==> src/rtl/param_sp_ram.sv <==
// Synchronous single-port RAM with byte-lane writes, 1- or 2-cycle read latency,
// selectable read-during-write behaviour and a clear engine that fills memory with CLEAR_VAL.
module param_sp_ram #(
    parameter int unsigned       DATA_W    = 8,
    parameter int unsigned       ADDR_W    = 4,
    parameter int unsigned       DEPTH     = 16,
    parameter int unsigned       RD_LAT    = 1,
    parameter int unsigned       RDW_MODE  = 0,
    parameter logic [DATA_W-1:0] CLEAR_VAL = '0
) (
    input  logic                  clk,
    input  logic                  rst_n,
    input  logic                  en,
    input  logic                  we,
    input  logic [DATA_W/8-1:0]   be,
    input  logic [ADDR_W-1:0]     addr,
    input  logic [DATA_W-1:0]     din,
    input  logic                  clr,
    output logic [DATA_W-1:0]     dout,
    output logic                  dout_valid,
    output logic                  busy
);

    localparam int unsigned       NB       = DATA_W / 8;
    localparam logic [ADDR_W-1:0] PTR_LAST = ADDR_W'(DEPTH - 1);
    localparam logic [0:0]        S_IDLE   = 1'b0;
    localparam logic [0:0]        S_CLEAR  = 1'b1;

    if (RD_LAT != 1 && RD_LAT != 2) begin : g_bad_lat
        $fatal(1, "param_sp_ram: RD_LAT must be 1 or 2");
    end
    if (RDW_MODE > 2) begin : g_bad_rdw
        $fatal(1, "param_sp_ram: RDW_MODE must be 0, 1 or 2");
    end
    if (DATA_W == 0 || (DATA_W % 8) != 0) begin : g_bad_dw
        $fatal(1, "param_sp_ram: DATA_W must be a non-zero multiple of 8");
    end
    if (DEPTH < 1 || DEPTH > (1 << ADDR_W)) begin : g_bad_depth
        $fatal(1, "param_sp_ram: DEPTH must be in 1..2**ADDR_W");
    end

    logic [0:0]        r_state;
    logic [0:0]        w_state_nxt;
    logic [ADDR_W-1:0] r_ptr;
    logic [DATA_W-1:0] r_mem [DEPTH];

    logic              w_acc;
    logic              w_in_range;
    logic              w_wr;
    logic              w_rd;
    logic [DATA_W-1:0] w_old;
    logic [DATA_W-1:0] w_merged;
    logic [DATA_W-1:0] w_rd_data;

    logic              r_s1_vld;
    logic [DATA_W-1:0] r_s1_data;

    always_ff @(posedge clk or negedge rst_n) begin
        if (!rst_n) begin
            r_state <= S_CLEAR;
        end else begin
            r_state <= w_state_nxt;
        end
    end

    // clr is only honoured from IDLE; a sweep in progress always runs to the end
    always_comb begin
        w_state_nxt = r_state;
        case (r_state)
            S_CLEAR: if (r_ptr == PTR_LAST) w_state_nxt = S_IDLE;
            default: if (clr)               w_state_nxt = S_CLEAR;
        endcase
    end

    always_ff @(posedge clk or negedge rst_n) begin
        if (!rst_n) begin
            r_ptr <= '0;
        end else if (r_state == S_CLEAR) begin
            if (r_ptr != PTR_LAST) r_ptr <= r_ptr + ADDR_W'(1);
        end else if (clr) begin
            r_ptr <= '0;
        end
    end

    assign busy       = (r_state == S_CLEAR);
    assign w_acc      = (r_state == S_IDLE) && en && !clr;
    assign w_in_range = ({1'b0, addr} < (ADDR_W + 1)'(DEPTH));
    assign w_wr       = w_acc && we && w_in_range;
    assign w_rd       = w_acc && (!we || RDW_MODE != 0);
    assign w_old      = w_in_range ? r_mem[addr] : '0;

    always_comb begin
        w_merged = w_old;
        for (int i = 0; i < int'(NB); i++) begin
            if (be[i]) w_merged[8*i +: 8] = din[8*i +: 8];
        end
    end

    // Write-first returns the merged word; out-of-range accesses read as zero
    always_comb begin
        w_rd_data = w_old;
        if (!w_in_range)                w_rd_data = '0;
        else if (we && RDW_MODE == 2)   w_rd_data = w_merged;
    end

    always_ff @(posedge clk) begin
        if (r_state == S_CLEAR) begin
            r_mem[r_ptr] <= CLEAR_VAL;
        end else if (w_wr) begin
            r_mem[addr] <= w_merged;
        end
    end

    always_ff @(posedge clk or negedge rst_n) begin
        if (!rst_n) begin
            r_s1_vld  <= 1'b0;
            r_s1_data <= '0;
        end else begin
            r_s1_vld <= w_rd;
            if (w_rd) r_s1_data <= w_rd_data;
        end
    end

    if (RD_LAT == 2) begin : g_lat2
        logic              r_s2_vld;
        logic [DATA_W-1:0] r_s2_data;

        always_ff @(posedge clk or negedge rst_n) begin
            if (!rst_n) begin
                r_s2_vld  <= 1'b0;
                r_s2_data <= '0;
            end else begin
                r_s2_vld <= r_s1_vld;
                if (r_s1_vld) r_s2_data <= r_s1_data;
            end
        end

        assign dout       = r_s2_data;
        assign dout_valid = r_s2_vld;
    end else begin : g_lat1
        assign dout       = r_s1_data;
        assign dout_valid = r_s1_vld;
    end

endmodule
==> config.mk <==
export PLATFORM = ihp-sg13g2
export DESIGN_NAME = param_sp_ram
export DESIGN_NICKNAME = d
export VERILOG_FILES = /design/src/rtl/param_sp_ram.sv
export SDC_FILE = /design/constraint.sdc
export NUM_CORES = 1
export LEC_CHECK = 0
export ABC_AREA = 0
export BUFFER_PORTS_ARGS = -buffer_cell sg13g2_buf_2
export CORE_ASPECT_RATIO = 1.75
export CORE_MARGIN = 24
export CORE_UTILIZATION = 26
export CTS_BUF_LIST = sg13g2_buf_8
export DETAILED_ROUTE_END_ITERATION = 12
export GPL_ROUTABILITY_DRIVEN = 0
export PLACE_DENSITY = 0.51
export RECOVER_POWER = 25
export SLEW_MARGIN = 25
export SYNTH_ARGS = -nofsm -noshare
export SYNTH_HDL_FRONTEND = slang
export SYNTH_SLANG_ARGS = --single-unit
==> constraint.sdc <==
create_clock -name clk -period 2.5 [get_ports clk]
set_input_delay 0.5 -clock clk [delete_from_list [all_inputs] [get_ports clk]]
set_output_delay 0.5 -clock clk [all_outputs]
set_load 0.02 [all_outputs]
; ---- Word-level counts from Yosys, hierarchy flattened
; Memories as Yosys holds them, arrays and structs flattened.
; Cells that the tools add are included.
[op_classes]
muxes = 15
add_sub_neg = 1
n_eq_ne = 3
n_bitwise = 1
reduce_logical = 9
[op_table]
columns = cell, count
row1 = 4-bit two-way mux, 4
row2 = 8-bit two-way mux, 2
row3 = 1-bit two-way mux, 9
row4 = 8-bit OR reduction, 1
row5 = "4-bit by 1-bit adder with 4-bit output, second input constant", 1
row6 = "4-bit == test, second input constant", 1
row7 = 1-bit logical AND, 4
row8 = "4-bit inequality test, second input constant", 1
row9 = 1-bit zero test, 2
row10 = "2-bit by 1-bit inequality test with 1-bit output, second input constant", 1
row11 = 2-bit AND reduction, 1
row12 = 2-bit nonzero test, 1
row13 = 1-bit inverter, 1
[totals]
out_inout_bits = 10
ff_bits = 14
elab_cells = 34
in_bits = 18
ramBits = 128
mem_count = 1
[mem_list]
columns = name, words, width, read_ports, rd_clocked_by_memory_dff, write_ports, line
row1 = r_mem, 16, 8, 1, 0, 1, 45  ; logic [DATA_W-1:0] r_mem [DEPTH];

; ---- Logic depth before layout (Yosys ltp)
; Gate-level depths: netlist (run 1).
[depth]
word_depth = 9
mapped_depth = 9
mapped_depth_nobuf = 5

; ---- Worst setup path after synthesis (run 1)
; Ideal clock, no wire load.
[synth_timing]
path_kind = input-to-reg
from = in addr[2]
to = mem r_mem[0][4]
setup_slack_ps = 898
arrival_time_ps = 1484
stages = 8
t_required_ps = 2382
path_buffers = 3
setup_time_ps = 118
path_cell_list = buf_8 -> buf_8 -> mux2_1 -> mux4_1 -> nor2_1 -> nor4_2 -> buf_8 -> mux2_1
[synth_between]
elab_chain_len = 3
elab_cells_between_ends = 4
classes_between = 3 x mux / 1 x memory
[synth_rtl]
columns = item, line
row1 = from (decl), 16  ; input logic [ADDR_W-1:0] addr,
row2 = memory 16 x 8 bit, -
row3 = 8-bit two-way mux, 95  ; if (be[i]) w_merged[8*i +: 8] = din[8*i +: 8];
row4 = 8-bit two-way mux (no source line), -
row5 = to (decl), 45
; Parallel ways exist; a longest one is shown, timed or not.

; ---- Worst setup path in the final report (run 1)
[layout_timing]
from = reg r_state, in the netlist busy
to = mem r_mem[5][2]
[layout_between]
elab_chain_len = 9
elab_cells_between_ends = 13
classes_between = 8 x mux / 1 x bitwise / 4 x reduce/logical
[layout_rtl]
columns = item, line
row1 = from (decl), 42  ; logic [0:0] r_state;
row2 = from (signal assigned), 62  ; r_state <= w_state_nxt;
row3 = 1-bit inverter, 86  ; assign w_acc = (r_state == S_IDLE) && en && !clr;
row4 = 1-bit logical AND (2 in series), 86
row5 = 1-bit logical AND, 88  ; assign w_wr = w_acc && we && w_in_range;
row6 = 1-bit two-way mux, 109  ; end else if (w_wr) begin
row7 = 1-bit two-way mux, 107  ; if (r_state == S_CLEAR) begin
row8 = 1-bit two-way mux (implied by the code), 110  ; r_mem[addr] <= w_merged;
row9 = 8-bit OR reduction (no source line), -
row10 = "8-bit two-way mux (no source line), or another cell as far along", -
; Parallel ways exist; a longest one is shown, timed or not.

==> flow_summary.yaml, run 1 <==
sta:
  worst_pin_slew_ps: 599
  slew_headroom_pct: 76.1
  fin_skew_ps: 6.54
  drv_fanout: 1
  rsz0062_at_grt: "no"
  period_needed_ps: 2230
  finalSetupTns_ps: 0
  slew_violations: 0
  setup_viol: 0
  fmax_mhz: 449
  hold_viol_final: 0
  min_period_over_period_pct: 89.1
power_and_ir_drop:
  p_int_mw: 6.02
  sw_frac_of_total_pct: 23.8
  power_switching_mw: 1.88
  seqPwrFrac_pct: 52.2
  peakVddDrop_v: 0.00633
  clkPwrFrac_pct: 27.8
  pwr-share-comb_pct: 20.0
  p_leak_nw: 2310
  powerDensity_nw_per_um2: 507
setup_path:
  crit_path_start_kind: "flop"
  worstPathArrival_ps: 2420
  path_buf_inv: 2
  path_class: "flop to flop"
  cp_slowest_cell: "a221oi_1"
  crit_top_cell: "buf_1"
  cp.required_ps: 2690
  crit_chain: "nor2b_1, buf_1, nand3_1, a221oi_1, buf_1, and2_1, mux2_1"
  cp_slowest_stage_delay_ps: 460
  end_kind: "flop"
  path_delay_family: "simple AND/OR/NAND/NOR gates"
  crit_path_max_fanout: 8
floorplan:
  core_um2: 51500
  n_tap_cell: 0
  dieArea_um2: 77200
  initial_utilization_pct: 26.3
  die_x_um: 221
  ios: 28
  die_h_um: 350
  num_rows: 79
hold_path:
  hold_class: "flop to flop"
clock_tree:
  clk_pin_slew_worst_paths_ps: 30
  htree_levels: 5
  clock_sinks: 142
  cts_made_buffers: 49
  ctsRootBufferMaster: "buf_8"
  cts_setup_buffers: 0
  cts_resized: 0
  cts_tree: "done"
  holdBufCountCts: 0
  clock_latency_ps: 310
  clk_path_buf_depth: 3
global_routing:
  grt.total_usage_pct: 5.05
  antenna_found_initial: 0
  first_global_vias: 5588
  grt_pass1_wl_um: 42400
  grt.overflow.total: 0
  grt_max_degree: 17
synth:
  synthTopCellsByArea: "dfrbpq_1 51%, mux2_1 19%, a21oi_1 7.0%, nor2_1 3.5%, buf_8 2.6%"
  ys_seq_area_share_pct: 51.3
  syn-cell-area_um2: 13500
  synth_ff_type: "dfrbpq_1"
  yosys_warnings: 1
  yosysTopAreaCell: "dfrbpq_1"
  yosys.cell_types.count: 29
  ys_ff_latch: 142
  synth_cells: 674
  synth_top_area_share_pct: 51.3
  postSynthAreaPerCell_um2: 20.1
final_layout:
  area_growth_pct: 15.0
  mostFrequentLayoutCells: "142 x mux2_1, 142 x dfrbpq_1, 128 x tiehi, 105 x a21oi_1, 73 x buf_1"
  final_area_um2: 15600
  drive_above_1_share_pct: 8.88
  antennaDiodeCount: 0
  finalNetCount: 896
drt:
  antenna_left: 0
  drc: 0
  wl_um: 28600
  drt_iter0_markers: 265
  avgViaCountPerCell: 6.16
  wl_per_cell_um: 32.1
  dr.pass1.iters: 4
  vias: 5481
run_status:
  status: "finished with violations"
  violations: "max-fanout violations"
place:
  io_buffers: 27
  dp_hpwl_um: 22400
  placed_area_um2: 14400
run:
  drv_cap: 0
==> metrics by stage <==
stage	utilization (%)	std cells	hold slack [ps]	setup slack (ps)	total power, mW
global route	30.3	890	294	151	8.26
global placement	28.0	827	272	200	5.76
CTS	30.4	890	281	433	7.98
finish	30.3	890	280	273	7.90
detailed placement	28.0	827	273	201	5.77
floorplan	-	801	261	898	5.34
==> metal layers <==
metal   up-vias  routed length, um  track usage, %
Metal5        -                  0               0
Metal4        0               2000           0.930
Metal3      163               9840            6.22
Metal2     2506              16700            14.0
Metal1     2812                  -               -
==> cell usage after synthesis (all sizes together), types with 8 or more instances <==
cell type,n
a21o,8
a21oi,105
a221oi,11
and2,17
buf,70
dfrbpq,142
inv,15
mux2,142
mux4,8
nand2,10
nor2,66
nor3,8
nor4,19
o21ai,28
==> state kept, by name (all words and copies together) (netlist names) <==
| register | flops |
|---|---|
| dout_valid | 1 |
| r_mem | 128 |
| dout | 8 |
| r_ptr | 4 |
| busy | 1 |
==> area by class of cell <==
class	instances	area [um^2]
clock buffer	49	1160
inverter	15	81.6
tie	128	929
timing repair buffer	96	767
sequential	142	6960
fill	3396	35900
multi-input combinational	446	5610
clock inverter	14	76.2
==> final timing paths <==
path                                   from  slack (ps)          end  cells past startpoint
worst max register to register         busy         270  r_mem[5][2]                      7
worst max-delay path                   busy         270  r_mem[5][2]                      7
worst min register to register  r_mem[8][6]         280  r_mem[8][6]                      2
max in group asynchronous             rst_n        1640      dout[0]                      2
worst min-delay path            r_mem[8][6]         280  r_mem[8][6]                      2
min in group asynchronous             rst_n         560     r_ptr[2]                      1
==> power by group through the flow <==
stage               Sequential, mW  Clock [mW]  Combinational (mW)
floorplan                     4.10           0                1.24
global placement              4.15           0                1.61
detailed placement            4.15           0                1.62
CTS                           4.13        2.23                1.62
global route                  4.17        2.34                1.76
finish                        4.13        2.20                1.58
==> worst min-delay path, cell delays in order (launching register included) <==
cell,delay [ps]
dfrbpq_1,170
a21oi_1,40
a21oi_1,30
==> kinds of logic (layout without fill, tap and decap cells) <==
kind of cell	after synthesis	count (layout)	synth area share, %
buf+inv	85	174	7.14
simple gates	139	139	8.96
other cells	1	128	0.0536
compound gates	157	157	11.2
mux	150	150	21.3
flops	142	142	51.3
Power figures use the tool's default switching activity.
==> inputs of run 2 (changes only) <==
==> constraint.sdc (replaced) <==
create_clock -name clk -period 2.8 [get_ports clk]
set_input_delay 0.56 -clock clk [delete_from_list [all_inputs] [get_ports clk]]
set_output_delay 0.56 -clock clk [all_outputs]
set_load 0.02 [all_outputs]
==> run 2 against run 1 <==
The flow still finishes with violations (max-fanout violations). Core utilization decreased by 0.16 points. Flip-flop and latch count unchanged. Setup slack improved by 380 ps. Total power decreased by 11%. Final area decreased by 0.54%. Critical endpoint is now r_mem[10][2]. Via count increased by 0.18%. Largest power group unchanged. Die area unchanged. Highest routed layer is now Metal5.
==> flow_summary.yaml, run 2 (synthesis results as in run 1) <==
sta:
  period_needed_ps: 2140
  fmax_mhz: 467
  setup_viol: 0
  slew_violations: 0
  finalSetupTns_ps: 0
  fin_skew_ps: 6.07
  slew_headroom_pct: 77.6
  drv_fanout: 1
  rsz0062_at_grt: "no"
  layout_setup_ws_ps: 657
  worst_pin_slew_ps: 563
  min_period_over_period_pct: 76.5
  hold_viol_final: 0
setup_path:
  path_class: "primary input to flop"
  crit_path_start_kind: "primary input"
  path_delay_family: "buffers and inverters"
  path_buf_inv: 4
  crit_top_cell: "buf_1"
  cp_slowest_cell: "mux4_1"
  cp.required_ps: 2990
  cp_slowest_stage_delay_ps: 280
  crit_path_max_fanout: 8
  crit_chain: "buf_1, buf_1, buf_1, mux4_1, mux2_1, nor2_1, nor4_2, buf_1, mux2_1"
  worstPathArrival_ps: 2330
  end_kind: "flop"
clock_tree:
  holdBufCountCts: 0
  clock_latency_ps: 300
  ctsRootBufferMaster: "buf_8"
  cts_made_buffers: 49
  clk_pin_slew_worst_paths_ps: 20
  cts_setup_buffers: 0
  cts_tree: "done"
  clock_sinks: 142
  cts_resized: 0
  htree_levels: 5
  clk_path_buf_depth: 3
floorplan:
  n_tap_cell: 0
  ios: 28
  num_rows: 79
  die_h_um: 350
  initial_utilization_pct: 26.3
  core_um2: 51500
  die_x_um: 221
  dieArea_um2: 77200
final_layout:
  fillers: 3433
  top_register: "r_mem"
  final_area_um2: 15500
  drive_above_1_share_pct: 8.84
  finalNetCount: 888
  area_growth_pct: 14.4
  antennaDiodeCount: 0
  mostFrequentLayoutCells: "142 x mux2_1, 142 x dfrbpq_1, 128 x tiehi, 105 x a21oi_1"
  largest_reg_flops: 128
global_routing:
  grt_pass1_wl_um: 41900
  first_global_vias: 5577
  grt.overflow.total: 0
  antenna_found_initial: 0
  grt_max_degree: 17
  grt.total_usage_pct: 5.00
power_and_ir_drop:
  peakVddDrop_v: 0.00334
  fin_total_pwr_mw: 7.03
  p_leak_nw: 2310
  powerDensity_nw_per_um2: 454
drt:
  avgViaCountPerCell: 6.23
  drt_iter0_markers: 272
  antenna_left: 0
  vias: 5491
  wl_um: 28400
  dr.pass1.iters: 4
  wl_per_cell_um: 32.2
  wl_metal4_um: 2070
  metal3_length_um: 10000
  wl_metal2_um: 16200
  drc: 0
run_status:
  violations: "max-fanout violations"
  status: "finished with violations"
place:
  placed_area_um2: 14300
  io_buffers: 27
  preCtsSetupSlack_ps: 418
  dp_hpwl_um: 21800
run:
  drv_cap: 0
hold_path:
  hold_class: "flop to flop"
[run 2: where the power goes]
part | total, mW | internal [mW] | switching [mW]
combinational | 1.40 | 0.588 | 0.816
sequential | 3.68 | 3.49 | 0.190
clock | 1.95 | 1.29 | 0.656
total | 7.03 | 5.37 | 1.66
[run 2: final cells by class]
cell class	count	area (um^2)	area share [%]
clock buffer	49	1160	7.46
sequential	142	6960	44.9
tie	128	929	5.99
timing repair buffer	88	684	4.41
inverter	15	81.6	0.527
clock inverter	14	76.2	0.492
multi-input combinational	446	5610	36.2
[run 2: layer usage]
layer	track usage [%]	share of wire (%)
Metal2	14.2	57
Metal3	6.42	35
Metal4	0.198	7.3
Metal5	0	0.19
[run 2: stage by stage]
stage | hold WS [ps] | instances | utilization, %
6_report | 281 | 882 | 30.1
5_1_grt | 295 | 882 | 30.1
4_1_cts | 282 | 882 | 30.2
3_5_place_dp | 273 | 819 | 27.8
3_3_place_gp | 271 | 819 | 27.8
2_1_floorplan | 261 | 801 | -
[run 2: worst paths after layout]
path                              start            to  slack (ps)  cells after the start
setup / recovery                addr[2]  r_mem[10][2]         660                      9
hold / removal             r_mem[11][1]  r_mem[11][1]         280                      2
min in group asynchronous         rst_n      r_ptr[1]         590                      1
setup reg to reg                   busy   r_mem[5][6]         690                      7
hold reg to reg            r_mem[11][1]  r_mem[11][1]         280                      2
max in group asynchronous         rst_n       dout[4]        1870                      2
[run 2: worst min-delay path: stages, from the launching register on]
cell and delay (ps):
dfrbpq_1 170, a21oi_1 40, a21oi_1 30
==> inputs of run 3 (changes only) <==
--- a/config.mk
+++ b/config.mk
@@ -5,7 +5,7 @@
 export SDC_FILE = /design/constraint.sdc
 export NUM_CORES = 1
 export LEC_CHECK = 0
-export ABC_AREA = 0
+export ABC_AREA = 1
 export BUFFER_PORTS_ARGS = -buffer_cell sg13g2_buf_2
 export CORE_ASPECT_RATIO = 1.75
 export CORE_MARGIN = 24
@@ -13,7 +13,7 @@
 export CTS_BUF_LIST = sg13g2_buf_8
 export DETAILED_ROUTE_END_ITERATION = 12
 export GPL_ROUTABILITY_DRIVEN = 0
-export PLACE_DENSITY = 0.51
+export PLACE_DENSITY = 0.52
 export RECOVER_POWER = 25
 export SLEW_MARGIN = 25
 export SYNTH_ARGS = -nofsm -noshare
==> constraint.sdc (replaced) <==
create_clock -name clk -period 1.9 [get_ports clk]
set_input_delay 0.38 -clock clk [delete_from_list [all_inputs] [get_ports clk]]
set_output_delay 0.38 -clock clk [all_outputs]
set_load 0.02 [all_outputs]
==> run 3 against run 2 <==
Synthesized cell count is 47% higher. Clock-buffer cell count unchanged. Setup slack got worse by 510 ps. Core utilization increased by 1.5 points. First-iteration DRC count is 58% higher. Global-route usage grew 1.2 points. Non-clock buffer count up 70. Total power is 36% higher. The run still ends with max-fanout violations unresolved. Hold slack got worse by 43 ps.
==> flow_summary.yaml, run 3 <==
clock_tree:
  cts_made_buffers: 49
  ctsRootBufferMaster: "buf_8"
  cts_setup_buffers: 0
  clock_latency_ps: 310
  cts_tree: "done"
  clk_pin_slew_worst_paths_ps: 30
  htree_levels: 5
  clock_sinks: 142
  clk_path_buf_depth: 3
final_layout:
  mostFrequentLayoutCells: "324 x nand2_1, 236 x nand3_1, 142 x dfrbpq_1, 128 x tiehi, 79 x buf_1"
  top_register: "r_mem"
  drive_above_1_share_pct: 12.8
  area_growth_pct: 20.2
  final_common_cell: "nand2_1"
  antennaDiodeCount: 0
  final_area_um2: 17100
  utilization_pct: 31.6
  finalNetCount: 1279
  largest_reg_flops: 128
setup_path:
  cp.required_ps: 2090
  reg2regPathDepth: 10
  crit_path_max_fanout: 7
  r2r_end: "r_mem[7][1]"
  reg2reg_from: "busy"
  path_class: "flop to flop"
  rrSetupSlack_ps: 150
  crit_path_start_kind: "flop"
  cp_slowest_cell: "dfrbpq_1"
  cp_slowest_stage_delay_ps: 260
  end_kind: "flop"
  crit_chain: "nand3_1, nor2b_2, buf_1, o21ai_1, nor2_1, nor2b_1, buf_1, buf_1, nand3_1, nand2_1"
  crit_top_cell: "buf_1"
  worstPathArrival_ps: 1940
synth:
  yosysMostFrequentCell: "nand2_1"
  yosysTopAreaCell: "dfrbpq_1"
  ys_ff_latch: 142
  yosys_warnings: 1
  ys_top_cells_by_count: "324 x nand2_1, 236 x nand3_1, 142 x dfrbpq_1, 66 x nand2b_1, 36 x inv_1"
  synth_top_area_share_pct: 48.9
  synth_cells: 994
  synth_ff_type: "dfrbpq_1"
  postSynthAreaPerCell_um2: 14.3
  syn-cell-area_um2: 14200
  yosys.cell_types.count: 21
  synthTopCellsByArea: "dfrbpq_1 49%, nand2_1 17%, nand3_1 15%, nand2b_1 4.2%, buf_8 2.3%"
  ys_seq_area_share_pct: 48.9
global_routing:
  grt.total_usage_pct: 6.22
  first_global_vias: 7341
  antenna_found_initial: 0
  grt_pass1_wl_um: 54500
  grt.overflow.total: 0
  grt_max_degree: 17
floorplan:
  num_rows: 81
  initial_utilization_pct: 26.3
  die_x_um: 225
  core_um2: 54100
  die_h_um: 358
  n_tap_cell: 0
  ios: 28
  dieArea_um2: 80400
drt:
  drc: 0
  antenna_left: 0
  drt_iter0_markers: 431
  wl_per_cell_um: 29.2
  avgViaCountPerCell: 5.86
  dr.pass1.iters: 5
  vias: 7463
  wl_um: 37200
power_and_ir_drop:
  fin_total_pwr_mw: 9.55
  power_switching_mw: 2.26
  clkPwrFrac_pct: 30.7
  sw_frac_of_total_pct: 23.7
  p_leak_nw: 2360
  p_int_mw: 7.29
  seqPwrFrac_pct: 51.6
  pwr-share-comb_pct: 17.7
  peakVddDrop_v: 0.0101
  powerDensity_nw_per_um2: 558
sta:
  fin_skew_ps: 7.66
  fmax_mhz: 571
  slew_headroom_pct: 82.8
  layout_setup_ws_ps: 150
  finalSetupTns_ps: 0
  setup_viol: 0
  worst_pin_slew_ps: 431
  slew_violations: 0
  period_needed_ps: 1750
  min_period_over_period_pct: 92.1
  drv_fanout: 1
  rsz0062_at_grt: "no"
  hold_viol_final: 0
place:
  preCtsSetupSlack_ps: -260
  io_buffers: 27
  dp_hpwl_um: 28500
  placed_area_um2: 15900
run:
  drv_cap: 0
hold_path:
  hold_path_depth: 2
  min_from: "clr"
  hold_end: "r_ptr[3]"
  hold_class: "primary input to flop"
run_status:
  status: "finished with violations"
  violations: "max-fanout violations"
## run 3: how the worst max path moves through the flow
stage / from / to / slack [ps] / cells past startpoint
6_report: busy / r_mem[7][1] / 150 / 10
5_1_grt: addr[2] / r_mem[10][2] / 3 / 15
4_1_cts: addr[2] / r_mem[10][2] / 80 / 15
3_5_place_dp: addr[2] / r_mem[10][2] / -260 / 15
3_3_place_gp: addr[2] / r_mem[10][5] / -20 / 12
2_1_floorplan: clr / r_mem[8][0] / 440 / 12
## run 3: area by class of cell
| type | instances | area (um^2) |
|---|---|---|
| clock buffer | 49 | 1160 |
| clock inverter | 14 | 76.2 |
| fill | 3718 | 37000 |
| inverter | 54 | 374 |
| multi-input combinational | 728 | 6040 |
| sequential | 142 | 6960 |
| tie | 128 | 929 |
| timing repair buffer | 158 | 1590 |
## run 3: worst max-delay path: cells and delay by family (launching register included)
family          cells  cell delay (ps)
compound gates      1              110
buf+inv             3              490
simple gates        6              770
flops               1              260
## run 3: stage by stage
stage | instances | hold WS, ps
final | 1273 | 237
after global routing | 1273 | 221
after CTS | 1273 | 217
after detailed placement | 1210 | 282
after global placement | 1209 | 279
after floorplan | 1121 | 268
## run 3: cells by family (layout without fill, tap and decap cells)
kind of cell	Yosys count	after routing	share of synthesized area, %
and+or+nand+nor	695	695	40.3
DFF	142	142	48.9
buffers and inverters	123	275	8.69
AOI/OAI and AO/OA	33	33	2.13
other	1	128	0.0510
## run 3: metal layers
layer,global-route usage [%],up-vias,routed length (um)
Metal1,-,3735,-
Metal2,16.9,3499,20700
Metal3,8.68,229,14600
Metal4,0.217,0,1840
Metal5,0,-,0
## run 3: what timing repair did
item,in CTS,in global routing
resized for setup,0,1
endpoints found under the setup margin,0,16
hold buffers,0,0
## run 3: power groups by stage
| stage | Sequential (mW) | Combinational (mW) | Clock (mW) |
|---|---|---|---|
| finish | 4.93 | 1.69 | 2.93 |
| global route | 4.97 | 1.86 | 3.10 |
| CTS | 4.93 | 1.70 | 2.95 |
| detailed placement | 4.97 | 1.69 | 0 |
| global placement | 4.96 | 1.69 | 0 |
| floorplan | 4.94 | 1.20 | 0 |
